==> src/rtl/mem_arbiter.sv <==
`default_nettype none
// ============================================================================
// Module : mem_arbiter
// Brief  : Serialises loader, data and fetch accesses onto one memory port.
// Rev    : 1.0  initial release
// ============================================================================
module mem_arbiter #(
  parameter int ADDR_W  = 16,
  parameter int DATA_W  = 16,
  parameter int MEM_LAT = 1
) (
  input  logic              CLK_50,
  input  logic              KEY0,
  input  logic              ld_req,
  input  logic              ld_we,
  input  logic [ADDR_W-1:0] ld_addr,
  input  logic [DATA_W-1:0] ld_wdata,
  output logic              ld_ack,
  input  logic              d_req,
  input  logic              d_we,
  input  logic [ADDR_W-1:0] d_addr,
  input  logic [DATA_W-1:0] d_wdata,
  output logic              d_ack,
  input  logic              f_req,
  input  logic [ADDR_W-1:0] f_addr,
  output logic              f_ack,
  output logic [DATA_W-1:0] rdata,
  output logic              busy,
  output logic              mem_en,
  output logic              mem_we,
  output logic [ADDR_W-1:0] mem_addr,
  output logic [DATA_W-1:0] mem_wdata,
  input  logic [DATA_W-1:0] mem_rdata
);

  localparam int c_CNT_W = (MEM_LAT > 0) ? $clog2(MEM_LAT + 1) : 1;
  // The memory samples its address on the edge that ends ACCESS, and the data
  // is valid MEM_LAT clocks after that edge, so WAIT spans MEM_LAT+1 cycles.
  localparam logic [c_CNT_W-1:0] c_CNT_LOAD = c_CNT_W'(MEM_LAT);

  localparam logic [1:0] c_GNT_LD = 2'd0;
  localparam logic [1:0] c_GNT_D  = 2'd1;
  localparam logic [1:0] c_GNT_F  = 2'd2;

  typedef enum logic [1:0] {
    ST_IDLE   = 2'd0,
    ST_ACCESS = 2'd1,
    ST_WAIT   = 2'd2,
    ST_RESP   = 2'd3
  } state_t;

  state_t             r_state;
  state_t             w_state_nxt;
  logic [1:0]         r_grant;
  logic [1:0]         w_grant;
  logic               w_start;
  logic               r_rr;       // 0: D preferred on a D/F tie, 1: F preferred
  logic               r_we;
  logic [c_CNT_W-1:0] r_cnt;

  always_ff @(posedge CLK_50 or negedge KEY0) begin
    if (!KEY0) begin
      r_state <= ST_IDLE;
    end else begin
      r_state <= w_state_nxt;
    end
  end

  always_comb begin
    w_state_nxt = r_state;
    w_grant     = r_grant;
    w_start     = 1'b0;
    busy        = (r_state != ST_IDLE);
    mem_en      = 1'b0;
    mem_we      = 1'b0;
    ld_ack      = 1'b0;
    d_ack       = 1'b0;
    f_ack       = 1'b0;
    unique case (r_state)
      ST_IDLE: begin
        if (ld_req) begin
          w_start = 1'b1;
          w_grant = c_GNT_LD;
        end else if (d_req && (!f_req || !r_rr)) begin
          w_start = 1'b1;
          w_grant = c_GNT_D;
        end else if (f_req) begin
          w_start = 1'b1;
          w_grant = c_GNT_F;
        end
        if (w_start) begin
          w_state_nxt = ST_ACCESS;
        end
      end
      ST_ACCESS: begin
        mem_en      = 1'b1;
        mem_we      = r_we;
        w_state_nxt = ST_WAIT;
      end
      ST_WAIT: begin
        if (r_cnt == '0) begin
          w_state_nxt = ST_RESP;
        end
      end
      ST_RESP: begin
        ld_ack      = (r_grant == c_GNT_LD);
        d_ack       = (r_grant == c_GNT_D);
        f_ack       = (r_grant == c_GNT_F);
        w_state_nxt = ST_IDLE;
      end
      default: w_state_nxt = ST_IDLE;
    endcase
  end

  always_ff @(posedge CLK_50 or negedge KEY0) begin
    if (!KEY0) begin
      r_grant   <= c_GNT_LD;
      r_rr      <= 1'b0;
      r_we      <= 1'b0;
      r_cnt     <= '0;
      mem_addr  <= '0;
      mem_wdata <= '0;
      rdata     <= '0;
    end else begin
      unique case (r_state)
        ST_IDLE: begin
          if (w_start) begin
            r_grant <= w_grant;
            if (w_grant == c_GNT_LD) begin
              mem_addr  <= ld_addr;
              mem_wdata <= ld_wdata;
              r_we      <= ld_we;
            end else if (w_grant == c_GNT_D) begin
              mem_addr  <= d_addr;
              mem_wdata <= d_wdata;
              r_we      <= d_we;
              r_rr      <= 1'b1;
            end else begin
              mem_addr  <= f_addr;
              r_we      <= 1'b0;
              r_rr      <= 1'b0;
            end
          end
        end
        ST_ACCESS: r_cnt <= c_CNT_LOAD;
        ST_WAIT: begin
          if (r_cnt != '0) begin
            r_cnt <= r_cnt - c_CNT_W'(1);
          end else if (!r_we) begin
            rdata <= mem_rdata;
          end
        end
        default: ;
      endcase
    end
  end

endmodule
`default_nettype wire

==> config.mk <==
export PLATFORM = asap7
export DESIGN_NAME = mem_arbiter
export DESIGN_NICKNAME = d
export VERILOG_FILES = /design/src/rtl/mem_arbiter.sv
export SDC_FILE = /design/constraint.sdc
export NUM_CORES = 1
export LEC_CHECK = 0
export ABC_AREA = 1
export BUFFER_PORTS_ARGS = -buffer_cell BUFx2_ASAP7_75t_R
export CAP_MARGIN = 20
export CELL_PAD_IN_SITES_DETAIL_PLACEMENT = 1
export CELL_PAD_IN_SITES_GLOBAL_PLACEMENT = 2
export CORE_ASPECT_RATIO = 1.25
export CORE_MARGIN = 3
export CORE_UTILIZATION = 27
export CORNER = TC
export DETAILED_ROUTE_END_ITERATION = 7
export PLACE_DENSITY_LB_ADDON = 0.1
export SETUP_SLACK_MARGIN = 30.0
export SLEW_MARGIN = 20
export SYNTH_ARGS = -nofsm -noshare
export SYNTH_HDL_FRONTEND = slang
export SYNTH_SLANG_ARGS = --single-unit
==> constraint.sdc <==
# times in ps, capacitances in fF
create_clock -name CLK_50 -period 255 [get_ports CLK_50]
set_input_delay 51 -clock CLK_50 [delete_from_list [all_inputs] [get_ports CLK_50]]
set_output_delay 51 -clock CLK_50 [all_outputs]
set_load 0.5 [all_outputs]
==> impl_metrics.env, run 1 <==
export IMPL_cts_tree="done"
export IMPL_skew_ps=4.52
export IMPL_setup_viol=39
export IMPL_num_rows=56
export IMPL_nets=766
export IMPL_period_minus_slack_ps=272
export IMPL_final_area_um2=76.3
export IMPL_ys_ff_latch=55
export IMPL_grt_max_degree=23
export IMPL_rrSetupSlack_ps=-17
export IMPL_crit_path_start_kind="flip-flop"
export IMPL_pre_cts_slack_ps=-15.8
export IMPL_clk_pin_slew_worst_paths_ps=31
export IMPL_die_x_um=18.3
export IMPL_io_buffers=156
export IMPL_violations="negative setup slack"
export IMPL_die_y_um=21.4
export IMPL_cp_end_kind="flip-flop"
export IMPL_synth_warnings=1
export IMPL_slew_headroom_pct=65.5
export IMPL_core_um2=185
export IMPL_drtAntennaViolNets=0
export IMPL_slew_viol_final=0
export IMPL_postLayoutSetupSlackWorst_ps=-17.3
export IMPL_routed_via_density=5.53
export IMPL_placed_cell_area_um2=69.3
export IMPL_drtIter0Drc=54
export IMPL_worstPathArrival_ps=317
export IMPL_synthArstFlopShare_pct=100
export IMPL_area_growth_syn_to_layout_pct=49.6
export IMPL_worst_slew_pin_slew_ps=110
export IMPL_start_util_pct=27.5
export IMPL_final_cells=776
export IMPL_avgSynthCellArea_um2=0.127
export IMPL_timing_worst_setup_path_type="reg2reg"
export IMPL_routedWlPerCell_um=2.23
export IMPL_grt_pass1_vias=4425
export IMPL_io_pins=157
export IMPL_synth_cell_types=22
export IMPL_netlist_area_um2=51.0
export IMPL_place_inst=734
export IMPL_vias=4291
export IMPL_insertion_delay_ps=61
export IMPL_gpl_final_weighted_congestion=0.532
export IMPL_drive_above_1_share_pct=39.9
export IMPL_finish_utilization_pct=41.2
export IMPL_htree_levels=2
export IMPL_path_max_fanout=11
export IMPL_cts_buffer_depth=2
export IMPL_dieArea_um2=391
export IMPL_rsz0062_at_grt="true"
export IMPL_syn_inst=402
export IMPL_grt_total_usage_pct=5.31
export IMPL_hold_class="in2reg"
export IMPL_dr_pass1_iters=4
export IMPL_ys_seq_area_share_pct=40.9
export IMPL_hold_violations=0
export IMPL_wl_um=1730
export IMPL_required_ps=299
export IMPL_overflow=0
export IMPL_fin_setup_tns_ps=-493
export IMPL_num_antenna_cells=0
export IMPL_ir_worst_vdd_v=0.00466
export IMPL_maxCapViolCount=0
export IMPL_cts_buffers=5
export IMPL_fmax_ghz=3.67
export IMPL_dpl_hpwl_um=1430
export IMPL_status="finished, violations left"
export IMPL_grt_pass1_wl_um=2560
export IMPL_min_period_over_period_pct=107
export IMPL_power_leakage_nw=55.9
export IMPL_clock_sinks=55
export IMPL_cts_root_buffer="BUFx4"
export IMPL_drc_errors=0
export IMPL_synth_top_flop_cell="DFFASRHQNx1"
export IMPL_power_density_mw_per_mm2=26800
## logic make-up (layout without fill, tap and decap cells)
group	Yosys count	after routing	share of synthesized area [%]
compound gates	126	126	27.9
buf+inv	118	326	13.2
flops	55	55	40.9
other cells	1	55	0.0858
simple gates	102	102	17.8
## sequential cells by signal, summed over array words and instances, names as in the netlist
name / cells
mem_addr: 16
rdata: 16
r_rr: 1
r_we: 1
r_grant: 2
r_state: 2
r_cnt: 1
mem_wdata: 16
## worst max-delay path, stage by stage (launching register included)
cell and delay, ps:
DFFASRHQNx1 65, BUFx3 23, NAND2x2 14, NOR2x1 16
BUFx3 20, AOI21x1 14, NAND2x2 20, BUFx6f 28
BUFx12f 23, OAI21x1 12, OAI21x1 14
## synth_stat cells (2+ instances only)
master	instances	area share (%)
INVx1	94	8.1
OAI21x1	69	16
DFFASRHQNx1	55	41
NOR2x1	54	9.3
AOI21x1	38	8.7
NAND2x1	35	6.0
AO21x1	17	2.9
BUFx6f	9	2.6
BUFx2	7	1.0
AND3x1	6	1.0
BUFx3	4	0.69
AND2x2	2	0.34
INVx2	2	0.23
NAND2x2	2	0.57
## final timing paths
kind                                             end  cells past startpoint                    from
setup reg to reg           mem_wdata[14]$_DFFE_PN0P_                     10  r_state[1]$_DFFE_PN0P_
setup / recovery           mem_wdata[14]$_DFFE_PN0P_                     10  r_state[1]$_DFFE_PN0P_
max in group asynchronous   mem_addr[10]$_DFFE_PN0P_                      3                    KEY0
hold / removal                  rdata[0]$_DFFE_PN0P_                      2            mem_rdata[0]
min in group asynchronous       rdata[0]$_DFFE_PN0P_                      2                    KEY0
hold reg to reg                    r_cnt$_DFFE_PN0P_                      1       r_cnt$_DFFE_PN0P_
## metal layers
layer	track usage [%]	wire length (µm)	vias up
M6	0	0	0
M2	8.92	556	2279
M7	0	0	-
M4	4.52	248	104
M5	4.10	220	0
M3	9.12	703	220
M1	-	-	1688
## through the flow
stage               hold slack (ps)  power (mW)
finish                         5.26        2.04
global route                  0.314        2.16
CTS                            1.60        1.99
detailed placement             60.7        1.71
global placement               60.2        1.70
floorplan                      29.8        1.38
## what timing repair did
action / 4_1_cts / 5_1_grt
gates cloned: 5 / 1
endpoints found under the hold margin: 3 / 5
endpoints found under the setup margin: 56 / 66
resized for setup: 48 / 26
hold buffers: 1 / 5
pin swaps: 14 / 37
setup buffers: 11 / 11
## report_power, final
group / switching (mW) / total [mW] / internal (mW)
clock: 0.0842 / 0.127 / 0.0430
sequential: 0.0632 / 0.496 / 0.433
combinational: 0.770 / 1.42 / 0.647
## placed cells by master (no fill, tap or decap)
cell / netlist / routed
NOR2x2: 1 / 24
BUFx6f: 9 / 25
INVx2: 2 / 2
INVx1: 94 / 92
AND3x4: 0 / 1
BUFx3: 4 / 41
INVx8: 0 / 1
DFFASRHQNx1: 55 / 55
NAND2x1: 35 / 35
AO21x1: 17 / 17
OAI21x1: 69 / 69
OAI22x1: 1 / 1
AND2x4: 0 / 1
AND2x2: 2 / 1
OR3x1: 1 / 1
BUFx2: 7 / 147
INVx4: 1 / 1
INVx5: 0 / 1
NAND2x2: 2 / 2
INVx3: 0 / 4
OR2x2: 1 / 1
AND3x1: 6 / 5
OA211x2: 1 / 1
BUFx12f: 1 / 6
NOR2x1: 54 / 31
AOI21x1: 38 / 38
TIEHIx1: 1 / 55
BUFx4: 0 / 6
## layout make-up
type	instances	area, µm²
Clock buffer	6	0.583
Sequential cell	55	20.8
Multi-Input combinational cell	228	24.8
Fill cell	1284	109
Inverter	97	4.43
Timing Repair Buffer	219	19.6
Tap cell	112	3.27
Timing Repair inverter	2	0.190
Clock inverter	2	0.146
Tie cell	55	2.41
Note: power is estimated with default switching activity, not from simulation.
==> run 2, diff against run 1 <==
Settings changed: PLACE_DENSITY_LB_ADDON 0.1 to 0.15, TNS_END_PERCENT set to 100.
==> impl_metrics.env, run 2 (synthesis results as in run 1) <==
export IMPL_rr_worst_depth=9
export IMPL_grt_pass1_vias=4345
export IMPL_cp_end_kind="flip-flop"
export IMPL_hold_violations=2
export IMPL_dpl_hpwl_um=1400
export IMPL_m3_length_um=759
export IMPL_fmax_ghz=3.61
export IMPL_power_leakage_nw=55.7
export IMPL_nets=767
export IMPL_cts_buffer_depth=2
export IMPL_drtIter0Drc=23
export IMPL_routedWlPerCell_um=2.27
export IMPL_slowest_stage="DFFASRHQNx1"
export IMPL_crit_chain="BUFx3, NAND2x2, NOR2x1, AOI21x1, NAND2x2, BUFx6f, INVx8, NOR2x2, OAI21x1"
export IMPL_wl_m4_um=217
export IMPL_min_period_over_period_pct=109
export IMPL_drive_above_1_share_pct=40.0
export IMPL_num_rows=56
export IMPL_ir_worst_vdd_v=0.00614
export IMPL_worst_slew_pin_slew_ps=116
export IMPL_regToRegEndpoint="mem_wdata[2]$_DFFE_PN0P_"
export IMPL_skew_ps=4.06
export IMPL_mostFrequentLayoutCells="BUFx2, INVx1, OAI21x1"
export IMPL_path_max_fanout=8
export IMPL_gpl_final_weighted_congestion=0.537
export IMPL_hold_class="in2async"
export IMPL_drc_errors=0
export IMPL_r2r_start="r_state[0]$_DFFE_PN0P_"
export IMPL_cpLargestDelayFamily="simple AND/OR/NAND/NOR gates"
export IMPL_overflow=0
export IMPL_hold_worst_slack_ps=-0.0893
export IMPL_dieArea_um2=391
export IMPL_slew_headroom_pct=63.8
export IMPL_top_regs="mem_addr (16), mem_wdata (16), rdata (16)"
export IMPL_placed_cell_area_um2=69.3
export IMPL_cts_buffers=5
export IMPL_grt_pass1_wl_um=2610
export IMPL_rsz0062_at_grt="true"
export IMPL_io_buffers=156
export IMPL_crit_buf_inv=3
export IMPL_num_antenna_cells=0
export IMPL_area_growth_syn_to_layout_pct=49.9
export IMPL_grt_total_usage_pct=5.40
export IMPL_mostFrequentLayoutCell="BUFx2"
export IMPL_core_um2=185
export IMPL_period_minus_slack_ps=277
export IMPL_cts_tree="done"
export IMPL_die_y_um=21.4
export IMPL_place_inst=737
export IMPL_io_pins=157
export IMPL_wl_um=1770
export IMPL_clk_pin_slew_worst_paths_ps=34
export IMPL_final_area_um2=76.4
export IMPL_timing_worst_setup_path_type="reg2reg"
export IMPL_cpMostUsedCell="NAND2x2"
export IMPL_finish_utilization_pct=41.2
export IMPL_drtAntennaViolNets=0
export IMPL_slew_viol_final=0
export IMPL_clock_sinks=55
export IMPL_rrSetupSlack_ps=-22
export IMPL_required_ps=299
export IMPL_power_density_mw_per_mm2=27100
export IMPL_cts_root_buffer="BUFx4"
export IMPL_violations="negative hold slack, negative setup slack"
export IMPL_maxCapViolCount=0
export IMPL_path_depth=9
export IMPL_grt_max_degree=56
export IMPL_dr_pass1_iters=3
export IMPL_crit_path_start_kind="flip-flop"
export IMPL_vias=4286
export IMPL_fin_setup_tns_ps=-670
export IMPL_wl_m2_um=599
export IMPL_htree_levels=2
export IMPL_postLayoutSetupSlackWorst_ps=-22.0
export IMPL_start_util_pct=27.5
export IMPL_final_cells=777
export IMPL_setup_viol=39
export IMPL_worstPathArrival_ps=321
export IMPL_status="finished, violations left"
export IMPL_insertion_delay_ps=61
export IMPL_max_stage_delay_ps=67
export IMPL_die_x_um=18.3
export IMPL_routed_via_density=5.52
run 2: area by class of cell:
type                            instances  area, µm²
Fill cell                            1277        109
Clock inverter                          3      0.292
Clock buffer                            5      0.510
Sequential cell                        55       20.8
Tie cell                               55       2.41
Inverter                               97       4.49
Multi-Input combinational cell        228       24.8
Timing Repair inverter                  1      0.146
Timing Repair Buffer                  221       19.6
Tap cell                              112       3.27
run 2: report_power, final:
group          switching [mW]  leakage, nW  internal, mW
Clock                  0.0931        0.955        0.0431
Sequential             0.0663         9.40         0.432
Combinational           0.775         45.4         0.657
run 2: per-stage QoR:
stage / total power, mW / worst slack, ps / hold WS (ps)
finish: 2.07 / -22.0 / -0.0893
global route: 2.18 / -32.3 / 0.130
CTS: 2.04 / -18.2 / 1.60
detailed placement: 1.71 / -18.8 / 60.5
global placement: 1.70 / -7.55 / 59.5
floorplan: 1.38 / -11.5 / 29.8
run 2: per-layer routing:
metal	global-route usage (%)	up-vias	part of all wire, %
M1	-	1690	-
M2	9.78	2283	34
M3	9.76	218	43
M4	3.52	95	12
M5	3.79	0	11
M6	0	0	0
M7	0	-	0
run 2: how the worst max path moves through the flow:
stage | slack [ps] | from | to
after floorplan | -12 | r_state[0]$_DFFE_PN0P_ | mem_wdata[10]$_DFFE_PN0P_
after global placement | -8 | f_req | mem_wdata[13]$_DFFE_PN0P_
after detailed placement | -19 | f_req | mem_wdata[13]$_DFFE_PN0P_
after CTS | -18 | r_state[1]$_DFFE_PN0P_ | d_ack
after global routing | -32 | r_state[1]$_DFFE_PN0P_ | mem_addr[12]$_DFFE_PN0P_
final | -22 | r_state[0]$_DFFE_PN0P_ | mem_wdata[2]$_DFFE_PN0P_
run 2: worst reg2reg max path: stages, from the launching register on:
cell         delay (ps)
DFFASRHQNx1          67
BUFx3                26
NAND2x2              22
NOR2x1               22
AOI21x1              23
NAND2x2              24
BUFx6f               32
INVx8                17
NOR2x2               14
OAI21x1              14
run 2: timing repair:
| item | CTS | global route |
|---|---|---|
| setup buffers | 12 | 3 |
| endpoints found under the setup margin | 57 | 60 |
| hold endpoints to repair | 0 | 10 |
| hold buffers | 0 | 10 |
| gates cloned | 5 | 2 |
| pin swaps | 15 | 20 |
| gates resized for setup | 52 | 35 |
==> run 3, diff against run 2 <==
--- a/config.mk
+++ b/config.mk
@@ -12,9 +12,10 @@
 export CELL_PAD_IN_SITES_GLOBAL_PLACEMENT = 2
 export CORE_ASPECT_RATIO = 1.25
-export CORE_MARGIN = 3
+export CORE_MARGIN = 1
 export CORE_UTILIZATION = 27
 export CORNER = TC
 export DETAILED_ROUTE_END_ITERATION = 7
 export PLACE_DENSITY_LB_ADDON = 0.15
+export RECOVER_POWER = 100
 export SETUP_SLACK_MARGIN = 30.0
 export SLEW_MARGIN = 20
==> constraint.sdc (replaced) <==
# times in ps, capacitances in fF
create_clock -name CLK_50 -period 255 [get_ports CLK_50]
set_input_delay 12.75 -clock CLK_50 [delete_from_list [all_inputs] [get_ports CLK_50]]
set_output_delay 12.75 -clock CLK_50 [all_outputs]
set_load 0.5 [all_outputs]
==> impl_metrics.env, run 3 (synthesis results as in run 1) <==
export IMPL_mostFrequentLayoutCell="BUFx2"
export IMPL_mostFrequentLayoutCells="BUFx2, INVx1, OAI21x1"
export IMPL_io_pins=157
export IMPL_routed_via_density=5.33
export IMPL_drc_errors=0
export IMPL_fmax_ghz=3.79
export IMPL_slew_headroom_pct=39.5
export IMPL_grt_total_usage_pct=7.64
export IMPL_timing_worst_setup_path_type="reg2reg"
export IMPL_wl_um=1640
export IMPL_drtIter0Drc=50
export IMPL_num_antenna_cells=0
export IMPL_top_regs="mem_addr (16), mem_wdata (16), rdata (16)"
export IMPL_io_buffers=156
export IMPL_die_y_um=17.4
export IMPL_m2_usage_pct=15.1
export IMPL_min_period_over_period_pct=103
export IMPL_nets=965
export IMPL_grt_max_degree=40
export IMPL_ir_worst_vdd_v=0.00630
export IMPL_dr_pass1_iters=4
export IMPL_power_leakage_nw=65.5
export IMPL_skew_ps=3.36
export IMPL_required_ps=299
export IMPL_period_minus_slack_ps=264
export IMPL_vias=5192
export IMPL_worstPathArrival_ps=307
export IMPL_routedWlPerCell_um=1.69
export IMPL_cts_buffer_depth=2
export IMPL_clock_sinks=55
export IMPL_drtAntennaViolNets=0
export IMPL_overflow=0
export IMPL_cts_tree="done"
export IMPL_core_um2=185
export IMPL_drive_above_1_share_pct=51.3
export IMPL_cp_end_kind="flip-flop"
export IMPL_final_cells=975
export IMPL_clk_pin_slew_worst_paths_ps=31
export IMPL_postLayoutSetupSlackWorst_ps=-8.69
export IMPL_dpl_hpwl_um=1070
export IMPL_use_m3_pct=16.5
export IMPL_setup_viol=49
export IMPL_power_density_mw_per_mm2=22400
export IMPL_rsz0062_at_grt="true"
export IMPL_htree_levels=2
export IMPL_grt_busiest_layer="M3"
export IMPL_cts_root_buffer="BUFx4"
export IMPL_use_m4_pct=2.89
export IMPL_dieArea_um2=248
export IMPL_hold_class="in2reg"
export IMPL_worst_slew_pin_slew_ps=194
export IMPL_insertion_delay_ps=61
export IMPL_violations="negative setup slack"
export IMPL_slew_viol_final=0
export IMPL_cts_buffers=5
export IMPL_place_inst=736
export IMPL_hold_violations=0
export IMPL_die_x_um=14.3
export IMPL_grt_pass1_wl_um=2440
export IMPL_rrSetupSlack_ps=-9
export IMPL_num_rows=56
export IMPL_grt_pass1_vias=5268
export IMPL_gpl_final_weighted_congestion=0.539
export IMPL_area_growth_syn_to_layout_pct=73.4
export IMPL_start_util_pct=27.5
export IMPL_maxCapViolCount=0
export IMPL_status="finished, violations left"
export IMPL_path_max_fanout=13
export IMPL_crit_path_start_kind="flip-flop"
export IMPL_fin_setup_tns_ps=-249
==> run 3: changes by cell type in the layout (fill, tap and decap cells not counted), sizes merged <==
cell / previous run / this run
BUF: 226 / 426
INV: 101 / 99
==> run 3: layout make-up <==
type | instances | area [µm²]
Fill cell | 1409 | 97.0
Timing Repair Buffer | 419 | 32.8
Multi-Input combinational cell | 228 | 23.6
Sequential cell | 55 | 20.8
Inverter | 97 | 4.37
Tap cell | 112 | 3.27
Tie cell | 55 | 2.41
Clock buffer | 7 | 0.919
Clock inverter | 1 | 0.117
Timing Repair inverter | 1 | 0.0875
==> run 3: layer usage <==
layer / wire length, µm / share of wire, % / up-vias
M7: 0 / 0 / -
M6: 0 / 0 / 0
M5: 69 / 4.2 / 0
M4: 127 / 7.7 / 82
M3: 846 / 51 / 250
M2: 600 / 36 / 2774
M1: - / - / 2086
==> run 3: critical path, stage by stage, from the launching register on <==
cell	delay, ps
DFFASRHQNx1	75
NAND2x2	27
AND2x2	29
AOI21x1	15
NAND2x2	34
BUFx6f	36
OAI21x1	14
OAI21x1	14
==> run 3: metrics by stage <==
| stage | utilization (%) | setup WS (ps) | hold WS, ps | power, mW | cell area [µm²] |
|---|---|---|---|---|---|
| floorplan | - | -11.5 | -8.41 | 1.38 | 53.5 |
| global placement | 37.3 | -10.3 | 26.2 | 1.68 | 69.2 |
| detailed placement | 37.3 | -15.2 | 26.8 | 1.69 | 69.2 |
| CTS | 45.0 | -10.5 | -19.2 | 1.97 | 83.4 |
| global route | 47.7 | -22.5 | 0.0233 | 2.08 | 88.4 |
| finish | 47.7 | -8.69 | 0.672 | 1.98 | 88.4 |
==> run 3: final timing paths <==
path | start | to | depth (start not counted)
max in group asynchronous | KEY0 | r_grant[0]$_DFFE_PN0P_ | 4
hold / removal | f_addr[14] | mem_addr[14]$_DFFE_PN0P_ | 6
setup reg to reg | r_state[1]$_DFFE_PN0P_ | mem_wdata[5]$_DFFE_PN0P_ | 7
min in group asynchronous | KEY0 | rdata[10]$_DFFE_PN0P_ | 4
setup / recovery | r_state[1]$_DFFE_PN0P_ | mem_wdata[5]$_DFFE_PN0P_ | 7
hold reg to reg | r_cnt$_DFFE_PN0P_ | r_cnt$_DFFE_PN0P_ | 1
==> run 3: repair_timing <==
| action | 4_1_cts | 5_1_grt |
|---|---|---|
| gates cloned | 5 | 2 |
| setup buffers | 4 | 3 |
| resized for setup | 38 | 2 |
| pin swaps | 23 | 1 |
| setup endpoints to repair | 56 | 56 |
| hold buffers | 151 | 66 |
| hold endpoints to repair | 66 | 39 |
==> run 3: power by group <==
| part | switching [mW] | leakage (nW) | total [mW] | internal [mW] |
|---|---|---|---|---|
| sequential | 0.0605 | 9.40 | 0.493 | 0.432 |
| clock | 0.0883 | 1.36 | 0.160 | 0.0716 |
| combinational | 0.740 | 54.7 | 1.33 | 0.590 |
| total | 0.889 | 65.5 | 1.98 | 1.09 |
